**config.mk**
```make
export PLATFORM = ihp-sg13g2
export DESIGN_NAME = serializer_stream_flat
export DESIGN_NICKNAME = d
export VERILOG_FILES = /design/src/rtl/serializer_stream_if.sv /design/src/rtl/serializer_stream.sv /design/src/flat_wrapper.sv
export SDC_FILE = /design/constraint.sdc
export NUM_CORES = 1
export LEC_CHECK = 0
export ABC_CLOCK_PERIOD_IN_PS = 2300
export BUFFER_PORTS_ARGS = -buffer_cell sg13g2_buf_2
export CAP_MARGIN = 20
export CORE_UTILIZATION = 50
export DETAILED_ROUTE_END_ITERATION = 10
export PLACE_DENSITY = 0.73
export SLEW_MARGIN = 20
export SYNTH_ARGS = -nofsm -noshare
export SYNTH_HDL_FRONTEND = slang
export SYNTH_SLANG_ARGS = --single-unit
```
**constraint.sdc**
```tcl
create_clock -name clk_i -period 2.3 [get_ports clk_i]
set_input_delay 0.345 -clock clk_i [delete_from_list [all_inputs] [get_ports clk_i]]
set_output_delay 0.345 -clock clk_i [all_outputs]
set_load 0.05 [all_outputs]
```
**src/rtl/serializer_stream_if.sv**
```systemverilog
// serializer_stream_if: word-in / bit-out handshake bundle for serializer_stream
// Signals: data_i/data_mod_i/data_lsb_first_i/data_val_i/data_rdy_o word side,
//          ser_data_o/ser_data_val_o/ser_last_o/ser_data_rdy_i bit side.
// Modports: master drives words and accepts bits, slave is the serializer.
interface serializer_stream_if #(
  parameter int DATA_W = 16,
  parameter int MOD_W = $clog2(DATA_W)
);
  logic [DATA_W-1:0] data_i;
  logic [MOD_W-1:0] data_mod_i;
  logic data_lsb_first_i;
  logic data_val_i;
  logic data_rdy_o;
  logic ser_data_o;
  logic ser_data_val_o;
  logic ser_last_o;
  logic ser_data_rdy_i;
  modport master (
    output data_i, data_mod_i, data_lsb_first_i, data_val_i, ser_data_rdy_i,
    input  data_rdy_o, ser_data_o, ser_data_val_o, ser_last_o
  );
  modport slave (
    input  data_i, data_mod_i, data_lsb_first_i, data_val_i, ser_data_rdy_i,
    output data_rdy_o, ser_data_o, ser_data_val_o, ser_last_o
  );
endinterface

```
**src/rtl/serializer_stream.sv**
```systemverilog
// serializer_stream: DATA_W-bit words to a serial bit stream with per-word length and bit order
// Ports: clk_i clock, arstn_i async active-low reset,
//        s word-in/bit-out handshake bundle (slave), busy_o buffer or engine occupied.
module serializer_stream #(
  parameter int DATA_W = 16,
  parameter int MIN_BITS = 3,
  parameter int MOD_W = $clog2(DATA_W)
) (
  input  logic clk_i,
  input  logic arstn_i,
  serializer_stream_if.slave s,
  output logic busy_o
);
  typedef enum logic {IDLE, SHIFT} state_t;
  state_t state;
  logic [DATA_W-1:0] sh, bw, rev, in_word;
  logic [MOD_W:0] cnt, bc, in_cnt;
  logic bf, drop, acc, xfer, fin, free;
  for (genvar i = 0; i < DATA_W; i++) begin : g_rev
    assign rev[i] = s.data_i[DATA_W-1-i];
  end
  // LSB-first words are bit-reversed on entry so the engine always shifts out of the MSB
  assign in_word = s.data_lsb_first_i ? rev : s.data_i;
  // counter holds bits remaining after the current one
  assign in_cnt = s.data_mod_i == '0 ? (MOD_W+1)'(DATA_W-1) : {1'b0, s.data_mod_i} - 1'b1;
  assign drop = s.data_mod_i != '0 && {1'b0, s.data_mod_i} < (MOD_W+1)'(MIN_BITS);
  assign acc = s.data_val_i && !bf && !drop;
  assign xfer = state == SHIFT && s.ser_data_rdy_i;
  assign fin = xfer && cnt == '0;
  assign free = state == IDLE || fin;
  always_ff @(posedge clk_i or negedge arstn_i)
    if (!arstn_i) begin
      state <= IDLE;
      sh <= '0;
      cnt <= '0;
      bw <= '0;
      bc <= '0;
      bf <= 1'b0;
    end else begin
      if (fin && bf) begin
        sh <= bw;
        cnt <= bc;
        bf <= 1'b0;
      end else if (acc && free) begin
        sh <= in_word;
        cnt <= in_cnt;
        state <= SHIFT;
      end else if (xfer) begin
        sh <= sh << 1;
        cnt <= cnt - 1'b1;
        if (fin) state <= IDLE;
      end
      if (acc && !free) begin
        bw <= in_word;
        bc <= in_cnt;
        bf <= 1'b1;
      end
    end
  assign s.data_rdy_o = !bf;
  assign s.ser_data_o = sh[DATA_W-1];
  assign s.ser_data_val_o = state == SHIFT;
  assign s.ser_last_o = state == SHIFT && cnt == '0;
  assign busy_o = state == SHIFT || bf;
endmodule
```
**src/flat_wrapper.sv**
```systemverilog
// flat-port wrapper written by rule: the top's interface ports become plain ports
module serializer_stream_flat 
#(
  parameter int DATA_W = 16,
  parameter int MIN_BITS = 3,
  parameter int MOD_W = $clog2(DATA_W)
)
  (clk_i, arstn_i, busy_o, s_data_i, s_data_mod_i, s_data_lsb_first_i, s_data_val_i, s_ser_data_rdy_i, s_data_rdy_o, s_ser_data_o, s_ser_data_val_o, s_ser_last_o);
  serializer_stream_if #(.DATA_W(DATA_W), .MOD_W(MOD_W)) s_i ();
  input  logic clk_i;
  input  logic arstn_i;
  output logic busy_o;
  input wire logic [$bits(s_i.data_i)-1:0] s_data_i;
  input wire logic [$bits(s_i.data_mod_i)-1:0] s_data_mod_i;
  input wire logic [$bits(s_i.data_lsb_first_i)-1:0] s_data_lsb_first_i;
  input wire logic [$bits(s_i.data_val_i)-1:0] s_data_val_i;
  input wire logic [$bits(s_i.ser_data_rdy_i)-1:0] s_ser_data_rdy_i;
  output wire logic [$bits(s_i.data_rdy_o)-1:0] s_data_rdy_o;
  output wire logic [$bits(s_i.ser_data_o)-1:0] s_ser_data_o;
  output wire logic [$bits(s_i.ser_data_val_o)-1:0] s_ser_data_val_o;
  output wire logic [$bits(s_i.ser_last_o)-1:0] s_ser_last_o;
  assign s_i.data_i = s_data_i;
  assign s_i.data_mod_i = s_data_mod_i;
  assign s_i.data_lsb_first_i = s_data_lsb_first_i;
  assign s_i.data_val_i = s_data_val_i;
  assign s_i.ser_data_rdy_i = s_ser_data_rdy_i;
  assign s_data_rdy_o = s_i.data_rdy_o;
  assign s_ser_data_o = s_i.ser_data_o;
  assign s_ser_data_val_o = s_i.ser_data_val_o;
  assign s_ser_last_o = s_i.ser_last_o;
  serializer_stream #(.DATA_W(DATA_W), .MIN_BITS(MIN_BITS), .MOD_W(MOD_W)) u_core (.clk_i(clk_i), .arstn_i(arstn_i), .s(s_i), .busy_o(busy_o));
endmodule
```
==> impl_metrics.tcl, run 1 <==
set metrics [dict create \
    syn2layout_area_growth_pct 8.87 \
    cp-start-kind "flop" \
    fillers 551 \
    synthTopCellsByCount "o21ai_1, mux2_1, dfrbpq_1, or2_1, nand2_1" \
    finalCriticalPeriod_ns 1.66 \
    fmax_mhz 603 \
    port-buffer-count 29 \
    avgSynthCellArea_um2 15.9 \
    drt-total-wl_mm 9.48 \
    post-route-period-util_pct 72.1 \
    overflow 0 \
    cp_data_arrival_time_ns 1.31 \
    die_y_um 135 \
    cts.path.max_buffers 2 \
    drt_pre_antenna_iters 4 \
    grt_pass1_vias 2523 \
    final_antenna_net_count 0 \
    dp_hpwl_mm 7.28 \
    yosysTopAreaCellShare_pct 41.9 \
    cts.sinks 43 \
    yosys.area_share.simple_pct 17.5 \
    tightest_slew_ns 0.258 \
    grt_pass1_wl_mm 15.6 \
    placed_area_um2 5320 \
    synth_area_leaders "dfrbpq_1, mux2_1, o21ai_1" \
    relSlewSlack_pct 89.7 \
    crit_type "reg -> out" \
    ios 30 \
    vias 2451 \
    postCtsSetupRepairBufs 0 \
    clk_latency_ns 0.23 \
    die_area_um2 18300 \
    drtIter0Drc 184 \
    synth_top_area_cell "dfrbpq_1" \
    power.share.sequential_pct 56.0 \
    status "complete, no violations" \
    fin_nets 393 \
    ir_worst_vdd_v 0.00603 \
    finalWeightedCongestion 0.474 \
    track_usage_pct 7.59 \
    syn_inst 316 \
    p_int_mw 2.03 \
    clk_pin_slew_ns 0.04 \
    synth_comb_area_leader "simple AND/OR/NAND/NOR gates" \
    synth_xor_area_share_pct 1.15 \
    drc 0 \
    pwr-share-clk_pct 11.2 \
    coreArea_um2 9810 \
    finClkSkew_ns 0.00486 \
    postCtsResizedCells 0 \
    swShare_pct 29.1 \
    htree_num_levels 3 \
    cts_hold_buf 0 \
    final_cell_area_um2 5480 \
    tns_ns 0 \
    final-setup-viol-count 0 \
    critPathRequiredTime_ns 1.96 \
    critical_path.endpoint_type "output pin" \
    drv_slew 0 \
    synth_compound_area_share_pct 16.4 \
    synth_cell_types 29 \
    yosys_most_used_dff "dfrbpq_1" \
    cap_violations 0 \
    p_leak_nw 299 \
    cp_max_fo 8 \
    synth_area_um2 5030 \
    drv_fanout 0 \
    row_count 26 \
    synthMuxAreaShare_pct 16.9 \
    routedWlPerCell_um 25.6 \
    root_buffer "buf_4" \
    vias_per_cell 6.61 \
    yosys_warnings 1 \
    cts_inserted_buffers 9 \
    taps 0 \
    p_sw_mw 0.836 \
    die_w_um 135 \
    hold_class "in -> async" \
    final_layout_size_suffix_gt1_share_pct 11.9 \
    antenna_found_initial 0 \
    grt_setup_unrepaired "false" \
    ys_seq_elements 43 \
    synth_fp_nets 341 \
    antenna_cells 0 \
    start_util_pct 51.3 \
    yosysMostFrequentCell "o21ai_1" \
    synth-seq-area-share_pct 41.9 \
    cts_tree "built" \
    hold_viol 0 \
    grt_max_degree 9 \
    power_density_nw_per_um2 523 \
    comb_power_share_pct 32.8 \
]
==> registers in the layout, summed over array words and instances, names as in the netlist <==
| signal | count |
|---|---|
| u_core.bc | 4 |
| u_core.bf | 1 |
| u_core.bw | 16 |
| u_core.cnt | 5 |
| u_core.s.ser_data_val_o | 1 |
| u_core.sh | 16 |
==> stage by stage <==
step,hold slack [ns],util (%),instances,total power [mW],setup WS (ns)
2_1_floorplan,0.279,-,316,2.31,0.644
3_3_place_gp,0.292,54.2,357,2.51,0.649
3_5_place_dp,0.297,54.2,357,2.54,0.600
4_1_cts,0.292,55.8,371,2.87,0.629
5_1_grt,0.278,55.8,371,3.04,0.493
6_report,0.304,55.8,371,2.87,0.641
==> logic make-up after synthesis <==
logic type | after synthesis
compound gates | 86
xor+xnor | 4
mux | 47
flops | 43
simple gates | 100
buf+inv | 36
==> final timing paths <==
path / startpoint / endpoint / slack (ns) / cells after the start
setup / recovery: u_core.cnt[0] / s_ser_last_o / 0.64 / 5
hold / removal: arstn_i / u_core.bw[3] / 0.30 / 1
setup reg to reg: u_core.cnt[0] / u_core.cnt[3] / 0.66 / 8
hold reg to reg: u_core.bc[3] / u_core.bc[3] / 0.31 / 2
max in group asynchronous: arstn_i / u_core.cnt[1] / 1.46 / 3
min in group clk_i: u_core.bc[3] / u_core.bc[3] / 0.31 / 2
==> power by group through the flow <==
stage               combinational (mW)  sequential (mW)  clock [mW]
floorplan                        0.727             1.59           0
finish                           0.940             1.61       0.322
CTS                              0.935             1.61       0.333
global placement                 0.902             1.61           0
global route                      1.05             1.63       0.362
detailed placement               0.924             1.62           0
==> cell type report <==
| cell class | count | area (um2) | area share [%] |
|---|---|---|---|
| multi-input cells | 237 | 2620 | 47.7 |
| flip-flops and latches | 43 | 2110 | 38.4 |
| repair buffers | 69 | 553 | 10.1 |
| clock buffers | 9 | 131 | 2.38 |
| inverters | 8 | 45.4 | 0.828 |
| clock inverters | 5 | 27.2 | 0.497 |
==> worst max-delay path, stage by stage (launching register included) <==
cell	delay (ns)
dfrbpq_1	0.23
or4_1	0.23
buf_1	0.15
buf_1	0.18
nor3_1	0.11
buf_2	0.18
==> layer usage <==
metal / vias to the layer above / track usage, % / wire, um
Metal2: 1146 / 19.9 / 5060
Metal4: 0 / 0 / 267
Metal3: 53 / 11.4 / 4160
Metal1: 1252 / - / -
Metal5: - / 0 / 0
==> placed cells by master (no fill, tap or decap) <==
cell      instances
inv_1            12
or4_1             2
nor4_1            2
buf_1            40
xor2_1            1
nor2_1            6
buf_2            29
a221oi_1          3
xnor2_1           3
o21ai_1          54
buf_4             9
or3_1             1
nand2b_1          4
inv_2             1
nand3_1          21
a21oi_2           2
nor2_2            2
and2_1            2
a22oi_1           5
nand4_1           1
mux2_1           47
nor2b_1           1
or2_1            30
a21o_1            2
a21oi_1          20
nor3_1            5
nand2_1          22
dfrbpq_1         43
and2_2            1
No activity file was read; power rests on OpenSTA's default activity.
==> run 2: changes to the inputs <==
--- a/config.mk
+++ b/config.mk
@@ -5,12 +5,12 @@
 export SDC_FILE = /design/constraint.sdc
 export NUM_CORES = 1
 export LEC_CHECK = 0
-export ABC_CLOCK_PERIOD_IN_PS = 2300
+export ABC_CLOCK_PERIOD_IN_PS = 1400
 export BUFFER_PORTS_ARGS = -buffer_cell sg13g2_buf_2
 export CAP_MARGIN = 20
 export CORE_UTILIZATION = 50
 export DETAILED_ROUTE_END_ITERATION = 10
-export PLACE_DENSITY = 0.73
+export PLACE_DENSITY = 0.76
 export SLEW_MARGIN = 20
 export SYNTH_ARGS = -nofsm -noshare
 export SYNTH_HDL_FRONTEND = slang
==> constraint.sdc (replaced) <==
create_clock -name clk_i -period 1.4 [get_ports clk_i]
set_input_delay 0.21 -clock clk_i [delete_from_list [all_inputs] [get_ports clk_i]]
set_output_delay 0.21 -clock clk_i [all_outputs]
set_load 0.05 [all_outputs]
==> impl_metrics.tcl, run 2 (synthesized netlist as in run 1, its figures left out) <==
set metrics [dict create \
    status "complete, no violations" \
    finalWeightedCongestion 0.504 \
    coreArea_um2 9810 \
    cp_data_arrival_time_ns 1.42 \
    hold_class "in -> async" \
    hold_viol 0 \
    metal3_length_mm 4.10 \
    cap_violations 0 \
    critPathRequiredTime_ns 1.51 \
    htree_num_levels 3 \
    pwr-share-clk_pct 11.3 \
    critical_path.endpoint_type "flop" \
    syn2layout_area_growth_pct 12.4 \
    drv_fanout 0 \
    placed_area_um2 5470 \
    relSlewSlack_pct 90.4 \
    tns_ns 0 \
    cp_slowest_cell "or4_1" \
    comb_power_share_pct 34.0 \
    p_leak_nw 294 \
    cp_max_fo 8 \
    grt_setup_unrepaired "false" \
    cts_inserted_buffers 9 \
    final-setup-viol-count 0 \
    fin_nets 408 \
    grt_max_degree 9 \
    final_layout_size_suffix_gt1_share_pct 14.5 \
    antenna_cells 0 \
    drt-total-wl_mm 9.62 \
    vias_per_cell 6.37 \
    rr_endpoint "u_core.bw[8]" \
    final_antenna_net_count 0 \
    wl_metal2_mm 5.17 \
    cts.sinks 43 \
    crit_top_cell "buf_2" \
    row_count 26 \
    layout_common_cells "o21ai_1, mux2_1, buf_1, dfrbpq_1, buf_2" \
    crit_type "reg -> reg" \
    fmax_mhz 765 \
    drtIter0Drc 160 \
    clk_latency_ns 0.23 \
    track_usage_pct 7.84 \
    p_int_mw 3.39 \
    antenna_found_initial 0 \
    cp_cell_sequence "or4_1, buf_1, o21ai_1, buf_2, nor2_2, buf_2, mux2_1" \
    tightest_slew_ns 0.241 \
    ir_worst_vdd_v 0.00713 \
    overflow 0 \
    dp_hpwl_mm 7.63 \
    grt_pass1_vias 2559 \
    power.share.sequential_pct 54.7 \
    drc 0 \
    port-buffer-count 29 \
    worstReg2RegStart "u_core.cnt[0]" \
    post-route-period-util_pct 93.4 \
    grt_pass1_wl_mm 16.0 \
    vias 2457 \
    cpPeakStageDelay_ns 0.28 \
    routedWlPerCell_um 24.9 \
    taps 0 \
    largestRegisters "u_core.bw x16, u_core.sh x16, u_core.cnt x5" \
    clk_pin_slew_ns 0.05 \
    top_layer "Metal5" \
    finClkSkew_ns 0.00657 \
    cts_tree "built" \
    root_buffer "buf_4" \
    die_y_um 135 \
    wl_metal4_um 327 \
    reg2reg_slack_ns 0.09 \
    r2r_cells 7 \
    finalCriticalPeriod_ns 1.31 \
    power_density_nw_per_um2 849 \
    swShare_pct 29.4 \
    die_w_um 135 \
    start_util_pct 51.3 \
    ios 30 \
    drt_pre_antenna_iters 4 \
    die_area_um2 18300 \
    p_sw_mw 1.41 \
    final_common_cell "o21ai_1" \
    cp-start-kind "flop" \
    final_cell_area_um2 5660 \
    fillers 528 \
    cts.path.max_buffers 2 \
    drv_slew 0 \
]
-- run 2: cell types whose count changed in the layout (fill, tap and decap cells not counted) --
cell and change:
buf_2 +7, buf_1 +4, buf_4 +2, buf_8 +2, nor3_1 -1, nor3_2 +1
-- run 2: power by group through the flow --
| stage | Combinational (mW) | Clock (mW) | Sequential, mW |
|---|---|---|---|
| after floorplan | 1.20 | 0 | 2.61 |
| after global placement | 1.55 | 0 | 2.64 |
| after detailed placement | 1.60 | 0 | 2.65 |
| after CTS | 1.61 | 0.551 | 2.63 |
| after global routing | 1.81 | 0.605 | 2.69 |
| final | 1.63 | 0.543 | 2.63 |
-- run 2: how the worst max path moves through the flow --
stage                             from  cells past startpoint  slack [ns]            end
5_1_grt                  u_core.cnt[2]                      7       0.005   u_core.bw[8]
3_3_place_gp           s_data_mod_i[1]                      7        0.07  u_core.sh[15]
3_5_place_dp           s_data_mod_i[1]                      7        0.03  u_core.sh[15]
6_report                 u_core.cnt[0]                      7        0.09   u_core.bw[8]
2_1_floorplan  u_core.s.ser_data_val_o                      4        0.09   s_ser_last_o
4_1_cts                  u_core.cnt[2]                      5        0.04   u_core.bw[8]
-- run 2: area by class of cell --
cell class                      instances  area, um2  share of cell area, %
Timing Repair Buffer                   84        722                   12.8
Sequential cell                        43       2110                   37.2
Clock inverter                          5       27.2                  0.481
Multi-Input combinational cell        237       2620                   46.4
Clock buffer                            9        131                   2.31
Inverter                                8       45.4                  0.802
-- run 2: critical path, delay by kind of cell, from the launching register on --
kind	cells	cell delay [ns]
flops	1	0.21
mux	1	0.16
buf+inv	3	0.38
simple gates	2	0.36
compound gates	1	0.08
-- run 2: timing repair --
action	4_1_cts	5_1_grt
resized for setup	0	2
setup buffers	0	3
hold buffers	0	0
endpoints found under the setup margin	0	21
-- run 2: per-stage QoR --
stage	hold slack, ns	util, %	total power, mW	setup slack, ns	cells
floorplan	0.279	-	3.80	0.0899	316
global placement	0.298	55.8	4.19	0.0706	369
detailed placement	0.299	55.8	4.25	0.0334	369
CTS	0.206	57.4	4.79	0.0392	383
global route	0.193	57.6	5.10	0.00487	386
finish	0.213	57.6	4.80	0.0921	386
-- run 2: metal layers --
layer	GRT usage (%)	vias to the layer above
Metal1	-	1279
Metal2	20.8	1105
Metal3	11.7	71
Metal4	0	2
Metal5	0	-
==> run 3: changes to the inputs <==
--- a/config.mk
+++ b/config.mk
@@ -10,7 +10,7 @@
 export CAP_MARGIN = 20
 export CORE_UTILIZATION = 50
 export DETAILED_ROUTE_END_ITERATION = 10
-export PLACE_DENSITY = 0.76
+export PLACE_DENSITY = 0.81
 export SLEW_MARGIN = 20
 export SYNTH_ARGS = -nofsm -noshare
 export SYNTH_HDL_FRONTEND = slang
==> impl_metrics.tcl, run 3 (synthesized netlist as in run 1, its figures left out) <==
set metrics [dict create \
    drtIter0Drc 187 \
    tns_ns 0 \
    final_layout_size_suffix_gt1_share_pct 15.4 \
    cp_data_arrival_time_ns 1.44 \
    rr_endpoint "u_core.sh[13]" \
    critical_path.endpoint_type "flop" \
    final_antenna_net_count 0 \
    cp_cell_sequence "or4_1, buf_1, or4_1, buf_1, or2_1, o21ai_1, a21oi_1" \
    finClkSkew_ns 0.00438 \
    drv_fanout 0 \
    track_usage_pct 7.44 \
    holdWs_ns 0.223 \
    critPathRequiredTime_ns 1.51 \
    drt_pre_antenna_iters 4 \
    cp_slowest_cell "or4_1" \
    wl_metal4_um 214 \
    fmax_mhz 752 \
    grt_pass1_vias 2544 \
    final_cell_area_um2 5620 \
    routedWlPerCell_um 24.4 \
    p_int_mw 3.40 \
    cpPeakStageDelay_ns 0.26 \
    row_count 26 \
    finalWeightedCongestion 0.493 \
    relSlewSlack_pct 90.8 \
    worstReg2RegStart "u_core.cnt[2]" \
    cts_inserted_buffers 9 \
    ir_worst_vdd_v 0.00592 \
    ios 30 \
    cts_tree "built" \
    start_util_pct 51.3 \
    drv_slew 0 \
    r2r_cells 7 \
    cts.path.max_buffers 2 \
    clk_latency_ns 0.23 \
    largestRegisters "u_core.bw x16, u_core.sh x16, u_core.cnt x5" \
    stdcell_count 382 \
    status "complete, no violations" \
    vias_per_cell 6.24 \
    layout_setup_ws_ns 0.0696 \
    worst-path-buf-inv 2 \
    post-route-period-util_pct 95.0 \
    pre_cts_ws_ns 0.0349 \
    crit_type "reg -> reg" \
    hold_class "in -> async" \
    final_common_cell "o21ai_1" \
    fin_util_pct 57.3 \
    dp_hpwl_mm 7.40 \
    wl_metal2_mm 5.09 \
    post-place-cells 364 \
    pwr-share-clk_pct 10.9 \
    layout_common_cells "o21ai_1, mux2_1, dfrbpq_1, buf_2, buf_1" \
    power_density_nw_per_um2 852 \
    htree_num_levels 3 \
    cp_top_family "simple AND/OR/NAND/NOR gates" \
    swShare_pct 29.1 \
    metal3_length_mm 3.98 \
    die_w_um 135 \
    finalCriticalPeriod_ns 1.33 \
    antenna_found_initial 0 \
    antenna_cells 0 \
    die_area_um2 18300 \
    coreArea_um2 9810 \
    final-setup-viol-count 0 \
    cts.sinks 43 \
    grt_pass1_wl_mm 15.3 \
    cp_max_fo 8 \
    p_leak_nw 290 \
    hold_viol 0 \
    p_total_mw 4.79 \
    fin_nets 404 \
    clk_pin_slew_ns 0.04 \
    root_buffer "buf_4" \
    overflow 0 \
    tightest_slew_ns 0.231 \
    syn2layout_area_growth_pct 11.7 \
    reg2reg_slack_ns 0.07 \
    comb_power_share_pct 33.8 \
    cp-start-kind "flop" \
    drc 0 \
    port-buffer-count 29 \
    vias 2385 \
    drt-total-wl_mm 9.31 \
    p_sw_mw 1.39 \
    grt_max_degree 9 \
    taps 0 \
    cap_violations 0 \
    placed_area_um2 5410 \
    die_y_um 135 \
    power.share.sequential_pct 55.3 \
]
[run 3: worst max path at each step]
stage / from / end / slack (ns) / depth (start not counted)
detailed placement: u_core.cnt[1] / u_core.bw[10] / 0.03 / 5
floorplan: u_core.s.ser_data_val_o / s_ser_last_o / 0.09 / 4
global route: u_core.cnt[1] / u_core.cnt[2] / -0.002 / 7
global placement: s_data_mod_i[0] / u_core.sh[7] / 0.10 / 8
CTS: u_core.cnt[1] / s_ser_last_o / 0.02 / 5
finish: u_core.cnt[2] / u_core.sh[13] / 0.07 / 7
[run 3: worst register-to-register path, stage delays in order, from the launching register on]
cell,delay [ns]
dfrbpq_2,0.21
or4_1,0.22
buf_1,0.10
or4_1,0.26
buf_1,0.19
or2_1,0.14
o21ai_1,0.04
a21oi_1,0.05
[run 3: power groups by stage]
stage / sequential [mW] / clock [mW] / combinational [mW]
detailed placement: 2.66 / 0 / 1.56
finish: 2.65 / 0.521 / 1.62
floorplan: 2.61 / 0 / 1.20
CTS: 2.65 / 0.537 / 1.58
global placement: 2.65 / 0 / 1.52
global route: 2.70 / 0.589 / 1.78
[run 3: area by class of cell]
cell class                      count  area [um2]
Inverter                            8        45.4
Fill cell                         558        4190
Timing Repair Buffer               80         684
Sequential cell                    43        2110
Multi-Input combinational cell    237        2620
Clock buffer                        9         131
Clock inverter                      5        27.2
[run 3: layer usage]
metal | part of all wire, % | GRT usage (%) | vias up
Metal3 | 43 | 11.4 | 42
Metal2 | 55 | 19.3 | 1071
Metal5 | 0.30 | 0 | -
Metal1 | - | - | 1270
Metal4 | 2.3 | 0 | 2
[run 3: timing repair]
item	in CTS	in global routing
gates resized for setup	4	1
hold buffers	0	0
pin swaps	1	2
endpoints found under the setup margin	1	18
gates cloned	0	0
setup buffers	1	3
